`src/rtl/osc_sample_ctrl_pkg.sv`:
```
// osc_sample_ctrl_pkg: controller state encoding and sample word sizing.
// OSC_SAMPLE_INDEX_EN widens each stored sample by the burst index.
package osc_sample_ctrl_pkg;
  typedef enum logic [1:0] {IDLE, RECORD, CAPTURE, GAP} state_t;
`ifdef OSC_SAMPLE_INDEX_EN
  localparam bit INDEX_EN = 1'b1;
`else
  localparam bit INDEX_EN = 1'b0;
`endif
  function automatic int sample_w(int sum_w, int cfg_w);
    return sum_w + (INDEX_EN ? cfg_w : 0);
  endfunction
endpackage

```
`src/rtl/osc_sample_ctrl_sample_fifo.sv`:
```
// osc_sample_ctrl_sample_fifo: single-clock FIFO, wrap-bit pointers; a write on full succeeds only alongside a read.
module osc_sample_ctrl_sample_fifo #(
  parameter int W = 16,
  parameter int DEPTH = 16
) (
  input  logic         clk,
  input  logic         rst_n,
  input  logic         wr,
  input  logic [W-1:0] din,
  input  logic         rd,
  output logic [W-1:0] dout,
  output logic         full,
  output logic         empty
);
  localparam int AW = $clog2(DEPTH);
  logic [W-1:0] mem [DEPTH];
  logic [AW:0] wp, rp;
  logic do_wr, do_rd;
  assign empty = wp == rp;
  assign full = (wp[AW] != rp[AW]) && (wp[AW-1:0] == rp[AW-1:0]);
  assign do_rd = rd && !empty;
  assign do_wr = wr && (!full || do_rd);
  assign dout = mem[rp[AW-1:0]];
  always_ff @(posedge clk or negedge rst_n)
    if (!rst_n) begin
      wp <= '0;
      rp <= '0;
    end else begin
      if (do_wr) wp <= wp + 1'b1;
      if (do_rd) rp <= rp + 1'b1;
    end
  always_ff @(posedge clk)
    if (do_wr) mem[wp[AW-1:0]] <= din;
endmodule

```
`src/rtl/osc_sample_ctrl.sv`:
```
// osc_sample_ctrl: drives RECORDING windows into the oscillator bank and queues each window sum for readout.
// OSC_SAMPLE_INDEX_EN: DATA = {burst index, sum}; otherwise DATA = sum.
module osc_sample_ctrl
  import osc_sample_ctrl_pkg::*;
#(
  parameter int COUNTER_LENGTH = 16,
  parameter int FIFO_DEPTH = 16,
  parameter int GAP_LEN = 2,
  parameter int CFG_W = 16
) (
  input  logic                                      CLOCK,
  input  logic                                      RESET,
  input  logic                                      START,
  input  logic                                      STOP,
  input  logic [CFG_W-1:0]                          WINDOW_CYCLES,
  input  logic [CFG_W-1:0]                          NUM_SAMPLES,
  input  logic [COUNTER_LENGTH-1:0]                 OSC_SUM,
  output logic                                      RECORDING,
  output logic [sample_w(COUNTER_LENGTH, CFG_W)-1:0] DATA,
  output logic                                      VALID,
  input  logic                                      READY,
  output logic                                      BUSY,
  output logic                                      OVERFLOW,
  input  logic                                      CLEAR_OVF
);
  localparam int SW = sample_w(COUNTER_LENGTH, CFG_W);
  localparam int GW = $clog2(GAP_LEN + 2);
  state_t state;
  logic [CFG_W-1:0] win_cnt, win_last, num, cnt, cnt_inc;
  logic [GW-1:0] gap_cnt;
  logic [SW-1:0] din;
  logic stop_pend, stop_now, done, push, pop, full, empty, ovf_set;
  assign push = state == CAPTURE;
  assign pop = READY && !empty;
  assign ovf_set = push && full && !pop;
  assign cnt_inc = cnt + 1'b1;
  assign stop_now = stop_pend || STOP;
  assign done = stop_now || (num != '0 && cnt_inc == num);
  assign VALID = !empty;
  // The sample counter doubles as the 0-based burst index; dropped captures still advance it.
`ifdef OSC_SAMPLE_INDEX_EN
  assign din = {cnt, OSC_SUM};
`else
  assign din = OSC_SUM;
`endif
  osc_sample_ctrl_sample_fifo #(.W(SW), .DEPTH(FIFO_DEPTH)) u_fifo (
    .clk(CLOCK), .rst_n(RESET), .wr(push), .din(din), .rd(READY),
    .dout(DATA), .full(full), .empty(empty)
  );
  always_ff @(posedge CLOCK or negedge RESET)
    if (!RESET) begin
      state <= IDLE;
      RECORDING <= 1'b0;
      BUSY <= 1'b0;
      OVERFLOW <= 1'b0;
      stop_pend <= 1'b0;
      win_cnt <= '0;
      win_last <= '0;
      num <= '0;
      cnt <= '0;
      gap_cnt <= '0;
    end else begin
      OVERFLOW <= ovf_set || (OVERFLOW && !CLEAR_OVF);
      if (STOP && state != IDLE) stop_pend <= 1'b1;
      unique case (state)
        IDLE: if (START) begin
          state <= RECORD;
          RECORDING <= 1'b1;
          BUSY <= 1'b1;
          win_cnt <= '0;
          cnt <= '0;
          win_last <= (WINDOW_CYCLES == '0) ? '0 : WINDOW_CYCLES - 1'b1;
          num <= NUM_SAMPLES;
        end
        RECORD: if (win_cnt == win_last) begin
          state <= CAPTURE;
          RECORDING <= 1'b0;
        end else win_cnt <= win_cnt + 1'b1;
        CAPTURE: begin
          cnt <= cnt_inc;
          if (done) begin
            state <= IDLE;
            BUSY <= 1'b0;
            stop_pend <= 1'b0;
          end else if (GAP_LEN == 0) begin
            state <= RECORD;
            RECORDING <= 1'b1;
            win_cnt <= '0;
          end else begin
            state <= GAP;
            gap_cnt <= '0;
          end
        end
        GAP: if (stop_now) begin
          state <= IDLE;
          BUSY <= 1'b0;
          stop_pend <= 1'b0;
        end else if (gap_cnt == GW'(GAP_LEN - 1)) begin
          state <= RECORD;
          RECORDING <= 1'b1;
          win_cnt <= '0;
        end else gap_cnt <= gap_cnt + 1'b1;
        default: state <= IDLE;
      endcase
    end
endmodule

```
`config.mk`:
```
export PLATFORM = asap7
export DESIGN_NAME = osc_sample_ctrl
export DESIGN_NICKNAME = d
export VERILOG_FILES = /design/src/rtl/osc_sample_ctrl_pkg.sv /design/src/rtl/osc_sample_ctrl_sample_fifo.sv /design/src/rtl/osc_sample_ctrl.sv
export SDC_FILE = /design/constraint.sdc
export NUM_CORES = 1
export LEC_CHECK = 0
export BUFFER_PORTS_ARGS = -buffer_cell BUFx2_ASAP7_75t_R
export CORE_MARGIN = 1
export CORE_UTILIZATION = 55
export CORNER = TC
export CTS_BUF_LIST = BUFx8_ASAP7_75t_R
export DETAILED_ROUTE_END_ITERATION = 12
export GPL_ROUTABILITY_DRIVEN = 0
export PLACE_DENSITY_LB_ADDON = 0.25
export SETUP_SLACK_MARGIN = 2.0
export SYNTH_ARGS = -nofsm -noshare
export SYNTH_HDL_FRONTEND = slang
export SYNTH_SLANG_ARGS = --single-unit
```
`constraint.sdc`:
```
# times in ps, capacitances in fF
create_clock -name CLOCK -period 770 [get_ports CLOCK]
set_input_delay 77 -clock CLOCK [delete_from_list [all_inputs] [get_ports CLOCK]]
set_output_delay 77 -clock CLOCK [all_outputs]
set_load 3 [all_outputs]
```
`asap7_excerpts/config.mk`:
```
# Some lines of asap7/config.mk
# The design's config.mk overrides what is set with ?=.
export DONT_USE_CELLS          = *x1p*_ASAP7* *xp*_ASAP7*
export DONT_USE_CELLS          += SDF* ICG*
export PLACE_DENSITY ?= 0.60
export MIN_ROUTING_LAYER       ?= M2
export MIN_CLK_ROUTING_LAYER   ?= M4
export MAX_ROUTING_LAYER       ?= M7
```
`asap7_excerpts/tech.lef`:
```
# Some lines of asap7/lef/asap7_tech_1x_201209.lef
LAYER M1
  TYPE ROUTING ;
  DIRECTION VERTICAL ;
  PITCH 0.036 ;
  WIDTH 0.018 ;
END M1
LAYER M2
  TYPE ROUTING ;
  DIRECTION HORIZONTAL ;
  WIDTH 0.018 ;
  PITCH 0.045 0.036 ;
END M2
LAYER M3
  TYPE ROUTING ;
  DIRECTION VERTICAL ;
  PITCH 0.036 ;
  WIDTH 0.018 ;
END M3
LAYER M4
  TYPE ROUTING ;
  DIRECTION HORIZONTAL ;
  PITCH 0.048 ;
  WIDTH 0.024 ;
END M4
LAYER M5
  TYPE ROUTING ;
  DIRECTION VERTICAL ;
  PITCH 0.048 ;
  WIDTH 0.024 ;
END M5
LAYER M6
  TYPE ROUTING ;
  DIRECTION HORIZONTAL ;
  PITCH 0.064 ;
  WIDTH 0.032 ;
END M6
LAYER M7
  TYPE ROUTING ;
  DIRECTION VERTICAL ;
  PITCH 0.064 ;
  WIDTH 0.032 ;
  TYPE ROUTING ;
  DIRECTION VERTICAL ;
END M7
# Some lines of asap7/lef/asap7sc7p5t_28_R_1x_220121a.lef
SITE asap7sc7p5t
  CLASS CORE ;
  SIZE 0.054 BY 0.270 ;
END asap7sc7p5t
```
`asap7_excerpts/setRC.tcl`:
```
# Some lines of asap7/setRC.tcl
# kohm/um and fF/um, for estimates until the routed wires are extracted.
set_layer_rc -layer M2 -resistance 4.62311E-02 -capacitance 1.84542E-01
set_layer_rc -layer M3 -resistance 3.63251E-02 -capacitance 1.53955E-01
set_layer_rc -layer M4 -resistance 2.03083E-02 -capacitance 1.89434E-01
set_layer_rc -layer M5 -resistance 1.93005E-02 -capacitance 1.71593E-01
set_layer_rc -layer M6 -resistance 1.18619E-02 -capacitance 1.76146E-01
set_layer_rc -layer M7 -resistance 1.25311E-02 -capacitance 1.47030E-01
set_wire_rc -signal -resistance 3.23151E-02 -capacitance 1.73323E-01
set_wire_rc -clock -resistance 5.13971E-02 -capacitance 1.44549E-01
```
`asap7_excerpts/cells.lib`:
```
/* Parts of the Liberty data used for synthesis and timing (excerpt, values as in the source). It
   holds, for a selection of cell families, the type with the most total area after synthesis of the
   first run. Some cells of the worst setup path after synthesis of the first run are included. Some
   of that path's arcs have their delay table, with only the index points near the path's slews and
   loads. Of an arc's conditions, only those that set its delay on the path are kept. Further tables
   are examples, with their first few index points only. Units and nominal conditions, the same in
   each file, are given once. Everything else is left out. */
/* asap7/lib/NLDM/asap7sc7p5t_AO_RVT_TT_nldm_211120.lib.gz */
library (asap7sc7p5t_AO_RVT_TT_nldm_211120) {
  delay_model : table_lookup;
  capacitive_load_unit (1,ff);
  leakage_power_unit : "1pW";
  time_unit : "1ps";
  voltage_unit : "1V";
  nom_temperature : 25;
  nom_voltage : 0.7;
  operating_conditions (PVT_0P7V_25C) {
    process : 1;
    temperature : 25;
    voltage : 0.7;
  }
  cell (AO21x1_ASAP7_75t_R) {
    area : 0.08748;
    leakage_power () {
      value : 121.333;
    }
    pin (Y) {
      direction : output;
      function : "(A1 * A2) + (B)";
    }
    pin (A1) {
      direction : input;
      capacitance : 0.556025;
    }
    pin (A2) {
      direction : input;
      capacitance : 0.57002;
    }
    pin (B) {
      direction : input;
      capacitance : 0.570737;
    }
  }
}
/* asap7/lib/NLDM/asap7sc7p5t_INVBUF_RVT_TT_nldm_220122.lib.gz */
library (asap7sc7p5t_INVBUF_RVT_TT_nldm_211120) {
  lu_table_template (delay_template_7x7_x1) {
    variable_1 : input_net_transition;
    variable_2 : total_output_net_capacitance;
  }
  cell (BUFx4f_ASAP7_75t_R) {
    area : 0.11664;
    pin (Y) {
      direction : output;
      function : "A";
      timing () {
        related_pin : "A";
        timing_sense : positive_unate;
        timing_type : combinational;
        cell_rise (delay_template_7x7_x1) {
          index_1 ("40, 80");
          index_2 ("5.76, 11.52, 23.04");
          values ( \
            "29.9432, 36.0322, 47.7255", \
            "37.0291, 43.1207, 54.7874" \
          );
        }
      }
    }
    pin (A) {
      direction : input;
      capacitance : 1.00419;
    }
  }
}
/* asap7/lib/NLDM/asap7sc7p5t_OA_RVT_TT_nldm_211120.lib.gz */
library (asap7sc7p5t_OA_RVT_TT_nldm_211120) {
  lu_table_template (delay_template_7x7_x1) {
    variable_1 : input_net_transition;
    variable_2 : total_output_net_capacitance;
  }
  cell (OAI22x1_ASAP7_75t_R) {
    area : 0.1458;
    pin (Y) {
      direction : output;
      function : "(!A1 * !A2) + (!B1 * !B2)";
      timing () {
        related_pin : "B1";
        timing_sense : negative_unate;
        timing_type : combinational;
        when : "(A1 * !A2 * !B2)";
        cell_fall (delay_template_7x7_x1) {
          index_1 ("20, 40, 80");
          index_2 ("0.72, 1.44, 2.88");
          values ( \
            "13.0415, 15.303, 19.5193", \
            "16.3299, 19.0165, 23.8149", \
            "20.9664, 24.4418, 30.3392" \
          );
        }
      }
    }
    pin (A1) {
      direction : input;
      capacitance : 1.07027;
    }
    pin (A2) {
      direction : input;
      capacitance : 1.2082;
    }
    pin (B1) {
      direction : input;
      capacitance : 0.978748;
    }
    pin (B2) {
      direction : input;
      capacitance : 1.12179;
    }
  }
}
/* asap7/lib/NLDM/asap7sc7p5t_SEQ_RVT_TT_nldm_220123.lib */
library (asap7sc7p5t_SEQ_RVT_TT_nldm_220123) {
  power_lut_template (passive_power_template_7x1) {
    variable_1 : input_transition_time;
  }
  cell (DFFHQNx1_ASAP7_75t_R) {
    area : 0.2916;
    leakage_power () {
      value : 229.737;
    }
    pin (QN) {
      direction : output;
      function : "IQN";
    }
    pin (CLK) {
      direction : input;
      capacitance : 0.474736;
      internal_power () {
        when : "(!D * !QN)";
        fall_power (passive_power_template_7x1) {
          index_1 ("5, 10");
          values ( \
            "0.573837, 0.570405" \
          );
        }
      }
    }
    pin (D) {
      direction : input;
      capacitance : 0.558822;
    }
    ff (IQN,IQNN) {
      clocked_on : "CLK";
      next_state : "!D";
    }
  }
}
/* asap7/lib/NLDM/asap7sc7p5t_SIMPLE_RVT_TT_nldm_211120.lib.gz */
library (asap7sc7p5t_SIMPLE_RVT_TT_nldm_211120) {
  lu_table_template (delay_template_7x7_x1) {
    variable_1 : input_net_transition;
    variable_2 : total_output_net_capacitance;
  }
  cell (NAND2x1_ASAP7_75t_R) {
    area : 0.08748;
    leakage_power () {
      value : 91.2355;
    }
    pin (Y) {
      direction : output;
      function : "(!A) + (!B)";
    }
    pin (A) {
      direction : input;
      capacitance : 0.990183;
    }
    pin (B) {
      direction : input;
      capacitance : 0.990331;
    }
  }
  cell (NOR2x1_ASAP7_75t_R) {
    area : 0.08748;
    leakage_power () {
      value : 82.0628;
    }
    pin (Y) {
      direction : output;
      function : "(!A * !B)";
    }
    pin (A) {
      direction : input;
      capacitance : 1.00136;
    }
    pin (B) {
      direction : input;
      capacitance : 1.01718;
    }
  }
  cell (OR4x1_ASAP7_75t_R) {
    area : 0.10206;
    pin (Y) {
      direction : output;
      function : "(A) + (B) + (C) + (D)";
      timing () {
        related_pin : "D";
        timing_sense : positive_unate;
        timing_type : combinational;
        cell_fall (delay_template_7x7_x1) {
          index_1 ("20, 40");
          index_2 ("0.72, 1.44, 2.88");
          values ( \
            "39.549, 43.6281, 50.2253", \
            "42.9612, 47.0284, 53.5922" \
          );
        }
      }
    }
    pin (A) {
      direction : input;
      capacitance : 0.596175;
    }
    pin (B) {
      direction : input;
      capacitance : 0.551855;
    }
    pin (C) {
      direction : input;
      capacitance : 0.547777;
    }
    pin (D) {
      direction : input;
      capacitance : 0.567232;
    }
  }
  cell (OR5x1_ASAP7_75t_R) {
    area : 0.11664;
    pin (Y) {
      direction : output;
      function : "(A) + (B) + (C) + (D) + (E)";
      timing () {
        related_pin : "D";
        timing_sense : positive_unate;
        timing_type : combinational;
        cell_fall (delay_template_7x7_x1) {
          index_1 ("20, 40");
          index_2 ("0.72, 1.44, 2.88");
          values ( \
            "47.8468, 52.3726, 59.6515", \
            "51.3961, 55.9351, 63.1926" \
          );
        }
      }
      timing () {
        related_pin : "E";
        timing_sense : positive_unate;
        timing_type : combinational;
        cell_fall (delay_template_7x7_x1) {
          index_1 ("5, 10, 20");
          index_2 ("2.88, 5.76");
          values ( \
            "57.2298, 69.0952", \
            "58.3369, 70.1981", \
            "60.2208, 72.0801" \
          );
        }
      }
    }
    pin (A) {
      direction : input;
      capacitance : 0.516661;
    }
    pin (B) {
      direction : input;
      capacitance : 0.469667;
    }
    pin (C) {
      direction : input;
      capacitance : 0.468006;
    }
    pin (D) {
      direction : input;
      capacitance : 0.468636;
    }
    pin (E) {
      direction : input;
      capacitance : 0.505944;
    }
  }
}
```
-- Word-level counts from Yosys, hierarchy flattened
Memories as Yosys holds them, arrays and structs flattened.
Index checks and enable logic that the tools add are counted.
- input port bits: 54
- output and inout port bits: 20
- bits in registers: 82
- RAM bits: 256
- word-level logic and storage cells: 100
- memories: 1
- memories (memory ; depth ; width ; read ports ; clocked after Yosys merged registers in ; write ports ; RTL line ; text):
    u_fifo.mem ; 16 ; 16 ; 1 ; 0 ; 1 ; osc_sample_ctrl_sample_fifo.sv:16 ; logic [W-1:0] mem [DEPTH];
- reductions and logical operators: 31
- muxes and demuxes: 31
- equality and inequality tests: 19
- add/subtract/negate cells: 6
- operators with widths (operator ; count):
    $mux W16 ; 5
    $pmux W16 S3 ; 1
    $add A16 B1 Y16 const B ; 2
    $eq A16 B16 Y1 ; 2
    $pmux W16 S2 ; 1
    $ne A2 B2 Y1 const B ; 9
    $logic_not A16 Y1 ; 1
    $mux W2 ; 8
    $reduce_bool A16 Y1 ; 1
    $sub A16 B1 Y16 const B ; 1
    $mux W1 ; 11
    $add A5 B1 Y5 const B ; 2
    $reduce_and A5 Y1 ; 2
    $logic_and A1 B1 Y1 ; 8
    $pmux W2 S4 ; 1
    $reduce_and A4 Y1 ; 2
    $pmux W1 S3 ; 2
    $reduce_bool A2 Y1 ; 3
    $reduce_bool A3 Y1 ; 2
    $eq A5 B5 Y1 ; 1
    $eq A2 B1 Y1 const B ; 2
    $eq A2 B2 Y1 const B ; 2
    $eq A4 B4 Y1 ; 1
    $logic_not A1 Y1 ; 4
    9 further kinds ; 13

-- Depth between registers and ports, before layout
Gate-level depths: netlist of the first run.
- word-level depth: 7
- gate-level depth with buffers: 9

-- By module
From an unflattened synthesis of the first run, not the netlist that was laid out.
- cell total of the unflattened synthesis: 1822
- area, all modules: 247.233 um^2
- modules (own cells, without submodules) (module ; cells an instance ; area an instance (um^2) ; times used):
    osc_sample_ctrl_sample_fifo ; 1389 ; 182.833 ; 1
    osc_sample_ctrl ; 433 ; 64.400 ; 1

-- Least setup slack after synthesis of the first run
Ideal clock, no wire load.
- path kind: input to register
- start point: input port WINDOW_CYCLES[4]
- end point: register win_last[10]
- stages: 7
- setup time: 7.7 ps
- slack: 420.1 ps
- data arrival time: 342.2 ps
- data required time: 762.3 ps
- buffers on the path: 1
- cells stage by stage: OR5x1 > OR5x1 > OR4x1 > OR2x2 > OAI21x1 > BUFx4f > OAI22x1
- cells in the longest elaborated chain, start to end: 2
- RTL lines (what ; RTL line ; text):
    start, declared ; osc_sample_ctrl.sv:15 ; input logic [CFG_W-1:0] WINDOW_CYCLES,
    $sub A16 B1 Y16 / $logic_not A16 Y1 (equally long branches) ; osc_sample_ctrl.sv:72 ; win_last <= (WINDOW_CYCLES == '0) ? '0 : WINDOW_CYCLES - 1'b1;
    $mux W16 * ; osc_sample_ctrl.sv:72 ;
    end signal, assigned ; osc_sample_ctrl.sv:72 ;
    end, declared ; osc_sample_ctrl.sv:29 ; logic [CFG_W-1:0] win_cnt, win_last, num, cnt, cnt_inc;
Mark *: on every way between the ends. The rest lies on a longest branch, timed or not.
A chain may end at the register's enable or synchronous reset.

-- Worst setup path in the final report of the first run
- start point: register u_fifo.rp[0]
- end point: output port DATA[0]
- cells in the longest elaborated chain, start to end: 1
- RTL lines (what ; RTL line ; text):
    start, declared ; osc_sample_ctrl_sample_fifo.sv:17 ; logic [AW:0] wp, rp;
    start signal, assigned ; osc_sample_ctrl_sample_fifo.sv:30 ; if (do_rd) rp <= rp + 1'b1;
    $mem_v2 Z16 W16 ; - ;
    end, declared ; osc_sample_ctrl.sv:19 ; output logic [sample_w(COUNTER_LENGTH, CFG_W)-1:0] DATA,
No other way between the ends.

-- The excerpt's cells in the synthesized netlist of the first run
- cells by type (cell ; count ; total area (um^2)):
    DFFHQNx1 ; 256 ; 74.650
    AO21x1 ; 260 ; 22.745
    NAND2x1 ; 199 ; 17.409
    NOR2x1 ; 168 ; 14.697
    OAI22x1 ; 18 ; 2.624
    OR4x1 ; 25 ; 2.552
    OR5x1 ; 10 ; 1.166
    BUFx4f ; 1 ; 0.117
    other types (28) ; 984 ; 115.663
    all cells ; 1921 ; 251.622

-- Cell delays on the worst setup path before layout of the first run
Ideal clock, no wire load.
- path kind: input to register
- input arrival: 77.0 ps
- arc by arc (cell ; arc ; transitions ; input slew (ps) ; output load (fF) ; cell delay (ps) ; output arrival (ps)):
    OR5x1 ; E->Y ; fall->fall ; 0.0 ; 2.94 ; 56.4 ; 133.4
    OR5x1 ; D->Y ; fall->fall ; 31.9 ; 2.05 ; 57.6 ; 190.9
    OR4x1 ; D->Y ; fall->fall ; 25.9 ; 1.68 ; 45.7 ; 236.7
    OR2x2 ; B->Y ; fall->fall ; 20.8 ; 1.49 ; 27.7 ; 264.3
    OAI21x1 ; A2->Y ; fall->rise ; 11.4 ; 4.91 ; 28.5 ; 292.8
    BUFx4f ; A->Y ; rise->rise ; 49.3 ; 9.77 ; 35.8 ; 328.6
    OAI22x1 ; B1->Y ; rise->fall ; 26.2 ; 0.56 ; 13.5 ; 342.2
- data arrival time: 342.2 ps
- data required time: 762.3 ps
- slack: 420.1 ps

==> impl_metrics.ini, run 1 <==
[run_status]
status = finished with violations
violations = slew limit

[logic_synthesis]
yosysSeqAreaShare_pct = 42.0
yosys-top-cells-area = DFFHQNx1 30%, DFFASRHQNx1 12%, AO21x1 9.0%
synth_top_area_share_pct = 29.7
synth_comb_area_leader = compound AO/OA/AOI/OAI gates
async_flop_share_pct = 24.3
synth_flop_cell = DFFHQNx1
synth-simple-area-share_pct = 22.8
avgSynthCellArea_um2 = 0.131
yosysUniqueCellTypes = 36
netlist_top_cells_count = 260 x AO21x1, 256 x DFFHQNx1, 199 x NAND2x1
ys_ff_latch = 338
synth_xor_area_share_pct = 3.51
yosysMostFrequentCell = AO21x1
netlist_area_um2 = 252
synth_fa_ha_area_share_pct = 0
synth_top_area_cell = DFFHQNx1
synth-compound-area-share_pct = 24.4
yosysWarnings = 1
synthCells = 1921

[clock_network]
clk_pin_slew_worst_paths_ps = 15
root_buffer = BUFx8
postCtsSetupBuffers = 0
clockBufferDepth = 3
clock_latency_ps = 85
clock_sinks = 338
ctsHtreeMaxLevel = 2
postCtsHoldBufs = 0
cts_tree = built
cts-resized-gates = 0
numCtsBuffers = 42

[floorplan]
die-area_um2 = 547
coreArea_um2 = 449
core.rowCount = 78
die_h_um = 23.4
ios = 74
die-width_um = 23.4
initial_core_util_pct = 56.0

[grt]
grt_pass1_wl_mm = 7.83
grtUsageTotal_pct = 10.9
overflow = 0
grt_pass1_vias = 15000
grt_start_max_net_pins = 124

[worst_setup_path]
critPathLaunchType = register
critical_path_peak_fanout = 123
cp_slowest_stage_delay_ps = 109
path_buf_inv = 3
worstPathRequired_ps = 693
path_cells = BUFx10 -> INVx2 -> OA211x2 -> AO21x1 -> OA211x2 -> AO21x1 -> BUFx2
endpoint_kind = output pin
critPathKind = reg -> out
cp_slowest_cell = INVx2
crit_family = buffers and inverters
worstPathArrival_ps = 527

[routing]
drt_iter0_markers = 341
antenna_left = 0
wl_per_cell_um = 2.33
wirelength_mm = 5.06
drc = 0
via_per_inst = 7.86
drtPass1Iterations = 4
dr_total_vias = 17000

[timing]
fin_ws_ps = 166
finalSetupViolCount = 0
finalHoldViolCount = 0
fin_crit_ps = 604
tns_ps = 0
slew_viol_final = 27
finClkSkew_ps = 5.60
rsz0062_at_grt = no
fin_crit_sh_pct = 78.4
relSlewSlack_pct = -4.25
tightest_slew_ps = 334
max_freq_ghz = 1.66

[final_layout]
final_net_count = 2035
antenna_cells = 0
drive_gt1_share_pct = 25.8
fill_cells = 2330
area.growth.synth_to_final_pct = 5.49

[job]
maxCapViolations = 0

[place]
place_hpwl_mm = 3.13
port_buffers = 73
dpl_worst_slack_ps = 246

[pwr]
ir_drop_mv = 2.55
cellLeakagePower_nw = 222
p_per_area_mw_per_mm2 = 5530

[hold_path]
hold_path_class = in -> reg
## flip-flops by register name (all words and copies together), names as in the netlist
signal and cells:
u_fifo.rp 5, state 2, win_cnt 16, u_fifo.mem 256
OVERFLOW 1, gap_cnt 2, BUSY 1, stop_pend 1
cnt 16, win_last 16, num 16, RECORDING 1
u_fifo.wp 5
## metrics by stage
step / power (mW) / utilization (%) / cell area (µm²) / cells / hold slack, ps
finish: 1.47 / 59.1 / 265 / 2169 / 10.8
global route: 1.51 / 59.1 / 265 / 2169 / 4.17
CTS: 1.47 / 59.1 / 265 / 2168 / 2.03
detailed placement: 1.05 / 56.8 / 255 / 2092 / 52.0
global placement: 1.05 / 56.8 / 255 / 2092 / 51.2
floorplan: 0.976 / - / 255 / 2002 / 49.4
## kinds of logic after synthesis
| logic type | after synthesis |
|---|---|
| AOI/OAI and AO/OA | 587 |
| other | 1 |
| DFF | 338 |
| xor gates and xnor gates | 55 |
| and+or+nand+nor | 638 |
| buffers and inverters | 302 |
## path summary, 6_finish.rpt
kind / to / slack (ps) / cells after the start / startpoint
worst max-delay path: DATA[0] / 166 / 7 / u_fifo.rp[0]$_DFFE_PN0P_
worst min-delay path: win_last[0]$_DFFE_PN0P_ / 11 / 2 / WINDOW_CYCLES[0]
worst max register to register: u_fifo.mem[3][1]$_DFFE_PP_ / 240 / 6 / state[1]$_DFFE_PN0P_
worst min register to register: u_fifo.mem[14][12]$_DFFE_PP_ / 52 / 1 / u_fifo.mem[14][12]$_DFFE_PP_
max in group asynchronous: RECORDING$_DFFE_PN0P_ / 601 / 3 / RESET
min in group asynchronous: num[6]$_DFFE_PN0P_ / 19 / 2 / RESET
## placed cells by master, fill, tap and decap left out, types with 27 or more instances in the layout
master	netlist	final
AND3x1	41	41
XNOR2x2	27	27
OA211x2	99	99
OR2x2	29	29
TIEHIx1	1	82
OAI21x1	70	70
XOR2x2	28	28
DFFASRHQNx1	82	82
DFFHQNx1	256	256
BUFx8	0	52
NOR2x1	168	168
INVx1	142	157
AO21x1	260	260
AND2x2	65	65
NAND2x1	199	199
OR3x1	72	72
OA21x2	105	105
BUFx2	149	74
## power by group
| part | internal (mW) | total [mW] | switching, mW |
|---|---|---|---|
| registers | 0.513 | 0.539 | 0.0253 |
| logic | 0.243 | 0.505 | 0.262 |
| clock network | 0.234 | 0.423 | 0.189 |
| total | 0.991 | 1.47 | 0.476 |
## worst reg2reg max path, stage by stage, from the launching register on
cell	delay (ps)
DFFASRHQNx1	93
INVx2	38
NAND2x1	102
AO211x2	82
OR3x1	124
BUFx3	56
OA21x2	24
## metal layers
layer  up-vias  global-route usage [%]  routed length, µm
M7           -                       0                  0
M6           0                       0                  3
M5           2                    2.24                117
M4         124                    2.56                565
M3        1045                    21.1               2360
M2        9348                    27.3               2010
M1        6519                       -                  -
## layout make-up
cell class	instances	area, µm²	share of cell area, %
Multi-Input combinational cell	1280	128	48.1
Clock inverter	24	1.22	0.461
Sequential cell	338	106	39.8
Tie cell	82	3.59	1.35
Timing Repair Buffer	94	7.32	2.76
Clock buffer	52	9.10	3.43
Inverter	143	6.30	2.37
Tap cell	156	4.55	1.71
Power figures use the tool's default switching activity.
==> run 2: changes to the inputs <==
--- a/config.mk
+++ b/config.mk
@@ -5,6 +5,7 @@
 export SDC_FILE = /design/constraint.sdc
 export NUM_CORES = 1
 export LEC_CHECK = 0
+export ABC_AREA = 1
 export BUFFER_PORTS_ARGS = -buffer_cell BUFx2_ASAP7_75t_R
 export CORE_MARGIN = 1
 export CORE_UTILIZATION = 55
==> constraint.sdc (replaced) <==
# times in ps, capacitances in fF
create_clock -name CLOCK -period 630 [get_ports CLOCK]
set_input_delay 63 -clock CLOCK [delete_from_list [all_inputs] [get_ports CLOCK]]
set_output_delay 63 -clock CLOCK [all_outputs]
set_load 3 [all_outputs]
==> run 2 against run 1 <==
Against the previous run: the run now ends clean; final cell count is 3.6% lower; utilization grew 1.0 points; setup slack worse by 93 ps; critical path depth rose by 2; sequential share of layout area up 1.4 points; synthesized area is 4.8% lower; combinational power grew to 3.0 times the previous value; count of clock-buffer cells in the layout down 3; register-to-register slack worse by 120 ps; synthesized cell count is 6.4% lower; hold slack worse by 1.7 ps; die area down 4.4%; critical path type unchanged.
==> impl_metrics.ini, run 2 <==
[run_status]
status = completed

[timing]
tns_ps = 0
rsz0062_at_grt = no
fin_ws_ps = 73.2
fin_crit_sh_pct = 88.4
slew_viol_final = 0
finalHoldViolCount = 0
finalSetupViolCount = 0
tightest_slew_ps = 216
fin_crit_ps = 557
relSlewSlack_pct = 32.5
max_freq_ghz = 1.80
finClkSkew_ps = 5.35

[logic_synthesis]
yosysMostFrequentCell = AO21x1
yosys-top-cells-area = DFFHQNx1 31%, AO21x1 15%, DFFASRHQNx1 13%
synth_flop_cell = DFFHQNx1
netlist_top_cells_count = 409 x AO21x1, 333 x NOR2x1, 256 x DFFHQNx1
ys_ff_latch = 338
async_flop_share_pct = 24.3
yosysSeqAreaShare_pct = 44.2
netlist_area_um2 = 239
synth_top_area_cell = DFFHQNx1
avgSynthCellArea_um2 = 0.133
yosysWarnings = 1
yosysUniqueCellTypes = 36
synth_top_area_share_pct = 31.2
synthCells = 1798

[clock_network]
postCtsHoldBufs = 18
ctsHtreeMaxLevel = 2
clock_sinks = 338
root_buffer = BUFx8
postCtsSetupBuffers = 0
clk_pin_slew_worst_paths_ps = 16
clockBufferDepth = 3
numCtsBuffers = 41
clock_latency_ps = 85
cts-resized-gates = 0
cts_tree = built

[worst_setup_path]
crit-reg2reg-launch = state[0]$_DFFE_PN0P_
critPathKind = reg -> out
critical_path_peak_fanout = 37
worstPathRequired_ps = 567
endpoint_kind = output pin
worstPathArrival_ps = 494
ff2ff_setup_slack_ps = 120
rr_worst_depth = 10
reg2reg_to = u_fifo.mem[11][11]$_DFFE_PP_
critPathLaunchType = register

[routing]
wl_per_cell_um = 2.35
wl_m2_mm = 1.88
drt_iter0_markers = 395
antenna_left = 0
routed.top_layer = M5
wl_m3_mm = 2.45
drtPass1Iterations = 4
dr_total_vias = 16100
drc = 0
wl_m4_um = 441
wirelength_mm = 4.92
via_per_inst = 7.69

[grt]
grt_start_max_net_pins = 67
overflow = 0
grtUsageTotal_pct = 11.2
grt_pass1_vias = 14800
grt_pass1_wl_mm = 7.68

[pwr]
cellLeakagePower_nw = 188
ir_drop_mv = 5.41
total_power_mw = 3.36
p_per_area_mw_per_mm2 = 13100

[final_layout]
fill_cells = 2200
drive_gt1_share_pct = 20.5
antenna_cells = 0
final_common_cell = AO21x1
area.growth.synth_to_final_pct = 7.15
final_net_count = 1965
largest_register_ffs = 256
multi_input_area_um2 = 119
final_cell_mix = 409 x AO21x1, 333 x NOR2x1, 256 x DFFHQNx1
register_area_um2 = 106
stdcell_area_um2 = 257

[floorplan]
die-area_um2 = 523
coreArea_um2 = 427
die-width_um = 22.9
initial_core_util_pct = 56.1
core.rowCount = 76
ios = 74
die_h_um = 22.9

[place]
port_buffers = 73
dpl_worst_slack_ps = 134
place_hpwl_mm = 3.04
placed_cell_area_um2 = 245

[job]
maxCapViolations = 0

[hold_path]
hold_end = win_last[0]$_DFFE_PN0P_
hold_path_class = in -> reg
hp-start = WINDOW_CYCLES[0]
hold_depth = 3
==> run 2: cell count changes after synthesis, moves of 49 or more <==
cell	previous run	this run
NOR2x1	168	333
AO21x1	260	409
NAND2x1	199	79
BUFx2	149	92
OA211x2	99	46
AND2x2	65	16
==> run 2: stage by stage <==
| stage | utilization, % | instances | hold slack (ps) |
|---|---|---|---|
| after floorplan | - | 1879 | 41.8 |
| after global placement | 57.5 | 2001 | 55.1 |
| after detailed placement | 57.5 | 2001 | 55.5 |
| after CTS | 60.1 | 2089 | 0.395 |
| after global routing | 60.1 | 2090 | 3.86 |
| final | 60.1 | 2090 | 9.06 |
==> run 2: cells by family after synthesis <==
logic type	count (synthesis)	synth area share, %
AND/OR/NAND/NOR	546	20.9
buffers and inverters	224	5.97
AO/OA/AOI/OAI	651	26.4
XOR/XNOR	38	2.55
other	1	0.0183
flip-flops	338	44.2
==> run 2: how the worst max path moves through the flow <==
stage | from | endpoint | slack, ps | depth (start not counted)
finish | u_fifo.rp[0]$_DFFE_PN0P_ | DATA[3] | 73 | 9
CTS | u_fifo.rp[0]$_DFFE_PN0P_ | DATA[3] | 74 | 9
detailed placement | state[0]$_DFFE_PN0P_ | u_fifo.mem[11][3]$_DFFE_PP_ | 134 | 9
floorplan | cnt[2]$_DFFE_PN0P_ | gap_cnt[0]$_DFFE_PN0P_ | 270 | 12
global route | u_fifo.rp[0]$_DFFE_PN0P_ | DATA[3] | 59 | 9
global placement | state[0]$_DFFE_PN0P_ | u_fifo.mem[11][4]$_DFFE_PP_ | 148 | 9
==> run 2: layer usage <==
metal | global-route usage, % | vias up
M7 | 0 | -
M3 | 23.5 | 847
M4 | 2.16 | 118
M5 | 3.00 | 0
M6 | 0 | 0
M1 | - | 6212
M2 | 25.9 | 8885
==> run 2: power breakdown <==
part           switching [mW]  internal, mW
logic                   0.701         0.808
registers               0.232          1.12
clock network           0.230         0.271
==> run 2: critical path, stage by stage, from the launching register on <==
cell	delay, ps
DFFASRHQNx1	71
BUFx3	45
NOR2x1	25
INVx1	52
BUFx6f	51
OA21x2	33
OA211x2	37
OR3x1	33
NAND2x1	18
BUFx2	26
==> run 2: cell type report <==
cell class                      count  share of cell area [%]
Clock buffer                       49                    3.34
Clock inverter                     21                   0.477
Inverter                           96                    1.65
Multi-Input combinational cell   1235                    46.5
Sequential cell                   338                    41.2
Tap cell                          152                    1.73
Tie cell                           82                    1.40
Timing Repair Buffer              117                    3.67
==> run 3: changes to the inputs <==
--- a/config.mk
+++ b/config.mk
@@ -14,6 +14,7 @@
 export DETAILED_ROUTE_END_ITERATION = 12
 export GPL_ROUTABILITY_DRIVEN = 0
 export PLACE_DENSITY_LB_ADDON = 0.25
+export RECOVER_POWER = 100
 export SETUP_SLACK_MARGIN = 2.0
 export SYNTH_ARGS = -nofsm -noshare
 export SYNTH_HDL_FRONTEND = slang
==> run 3 against run 2 <==
Against the previous run: the run now ends with slew limit unresolved; register-to-register slack worse by 61 ps; combinational power barely moved; critical endpoint is now u_fifo.mem[15][3]$_DFFE_PP_; sequential share of layout area rose by 0.22 points; global-route usage unchanged; design area fell by 0.53%; non-clock buffer count did not move.
==> impl_metrics.ini, run 3 (same netlist as run 2, synthesis figures left out) <==
[job]
maxCapViolations = 0

[clock_network]
clock_sinks = 338
postCtsSetupBuffers = 0
clockBufferDepth = 3
root_buffer = BUFx8
clk_pin_slew_worst_paths_ps = 16
ctsHtreeMaxLevel = 2
numCtsBuffers = 41
clock_latency_ps = 86
cts_tree = built

[floorplan]
coreArea_um2 = 427
die-area_um2 = 523
core.rowCount = 76
die_h_um = 22.9
ios = 74
initial_core_util_pct = 56.1
die-width_um = 22.9

[routing]
drc = 0
via_per_inst = 7.66
antenna_left = 0
routed.top_layer = M5
dr_total_vias = 16000
wirelength_mm = 4.91
wl_per_cell_um = 2.35
drt_iter0_markers = 377
wl_m4_um = 456
wl_m2_mm = 1.86
drtPass1Iterations = 4
wl_m3_mm = 2.45

[timing]
rsz0062_at_grt = no
max_freq_ghz = 1.75
finalHoldViolCount = 0
tns_ps = 0
worst_hold_slack_ps = 7.93
relSlewSlack_pct = -6.96
fin_crit_sh_pct = 90.6
tightest_slew_ps = 342
slew_viol_final = 193
finClkSkew_ps = 5.20
finalSetupViolCount = 0
fin_crit_ps = 571

[final_layout]
final_common_cell = AO21x1
largest_register_ffs = 256
fill_cells = 2231
antenna_cells = 0
area.growth.synth_to_final_pct = 6.59
final_net_count = 1965
final_cell_mix = 409 x AO21x1, 338 x NOR2x1, 256 x DFFHQNx1
drive_gt1_share_pct = 19.7
multi_input_area_um2 = 119
register_area_um2 = 106

[grt]
overflow = 0
grt_start_max_net_pins = 67
grt_pass1_vias = 14800
grt_pass1_wl_mm = 7.68
grtUsageTotal_pct = 11.2

[pwr]
ir_drop_mv = 5.35
p_int_mw = 2.20
clock_power_share_pct = 14.9
cellLeakagePower_nw = 185
p_per_area_mw_per_mm2 = 13100
p_sw_mw = 1.16
total_power_mw = 3.35
swShare_pct = 34.5
pwr-share-comb_pct = 44.8
seqPwrFrac_pct = 40.3

[hold_path]
hold_depth = 3
hold_path_class = in -> reg
hold_end = win_last[14]$_DFFE_PN0P_
hp-start = WINDOW_CYCLES[14]

[worst_setup_path]
critPathLaunchType = register
crit-reg2reg-launch = state[0]$_DFFE_PN0P_
worstPathArrival_ps = 648
rr_worst_depth = 10
critical_path_peak_fanout = 33
worstPathRequired_ps = 707
reg2reg_to = u_fifo.mem[15][3]$_DFFE_PP_
ff2ff_setup_slack_ps = 59
endpoint_kind = register
critPathKind = reg -> reg

[place]
place_hpwl_mm = 3.04
port_buffers = 73

[run_status]
status = finished with violations
violations = slew limit
run 3: changes by cell type in the layout (fill, tap and decap cells not counted), moves of 4 or more:
cell	change
BUFx3	-7
NOR2x1	+5
BUFx6f	-7
NOR2x2	-5
NAND2x1	+4
AND3x2	-5
NAND2x2	-4
AND3x1	+5
BUFx2	+14
run 3: routing by layer:
layer  up-vias  track usage, %
M3         877            23.5
M2        8808            25.9
M5           0            3.00
M1        6213               -
M7           -               0
M6           0               0
M4         117            2.16
run 3: worst max-delay path: stages, from the launching register on:
cell and delay [ps]:
DFFASRHQNx1 91, INVx1 43, NOR2x1 57, INVx1 31, NOR2x1 31, NAND2x1 29, NOR2x2 22, NAND2x1 21
NOR2x1 150, NOR2x1 37, AO21x2 33
run 3: worst max path at each step:
stage | from | to | slack (ps) | depth (start not counted)
finish | state[0]$_DFFE_PN0P_ | u_fifo.mem[15][3]$_DFFE_PP_ | 59 | 10
global route | state[0]$_DFFE_PN0P_ | u_fifo.mem[15][5]$_DFFE_PP_ | 37 | 10
CTS | u_fifo.rp[0]$_DFFE_PN0P_ | DATA[3] | 74 | 9
detailed placement | state[0]$_DFFE_PN0P_ | u_fifo.mem[11][3]$_DFFE_PP_ | 134 | 9
global placement | state[0]$_DFFE_PN0P_ | u_fifo.mem[11][4]$_DFFE_PP_ | 148 | 9
floorplan | cnt[2]$_DFFE_PN0P_ | gap_cnt[0]$_DFFE_PN0P_ | 270 | 12
run 3: area by class of cell:
cell class,instances,share of cell area [%]
tie cells,82,1.41
flip-flops and latches,338,41.4
well taps,152,1.74
multi-input cells,1235,46.5
repair buffers,117,3.45
clock inverters,21,0.480
clock buffers,49,3.36
inverters,96,1.66
run 3: power groups by stage:
stage	registers (mW)	clock network [mW]	logic (mW)
after floorplan	1.32	0	1.36
after global placement	1.37	0	1.49
after detailed placement	1.37	0	1.50
after CTS	1.35	0.505	1.51
after global routing	1.37	0.527	1.57
final	1.35	0.501	1.50
run 3: per-stage QoR:
stage	cells	utilization, %	setup slack (ps)	instance area (µm²)
6_report	2090	59.8	59.1	255
5_1_grt	2090	59.8	36.7	255
4_1_cts	2089	60.1	74.4	256
3_5_place_dp	2001	57.5	134	245
3_3_place_gp	2001	57.5	148	245
2_1_floorplan	1879	-	270	243
run 3: what timing repair did:
| item | 4_1_cts | 5_1_grt |
|---|---|---|
| resized for setup | 0 | 0 |
| hold buffers | 18 | 1 |
| endpoints found under the hold margin | 32 | 1 |
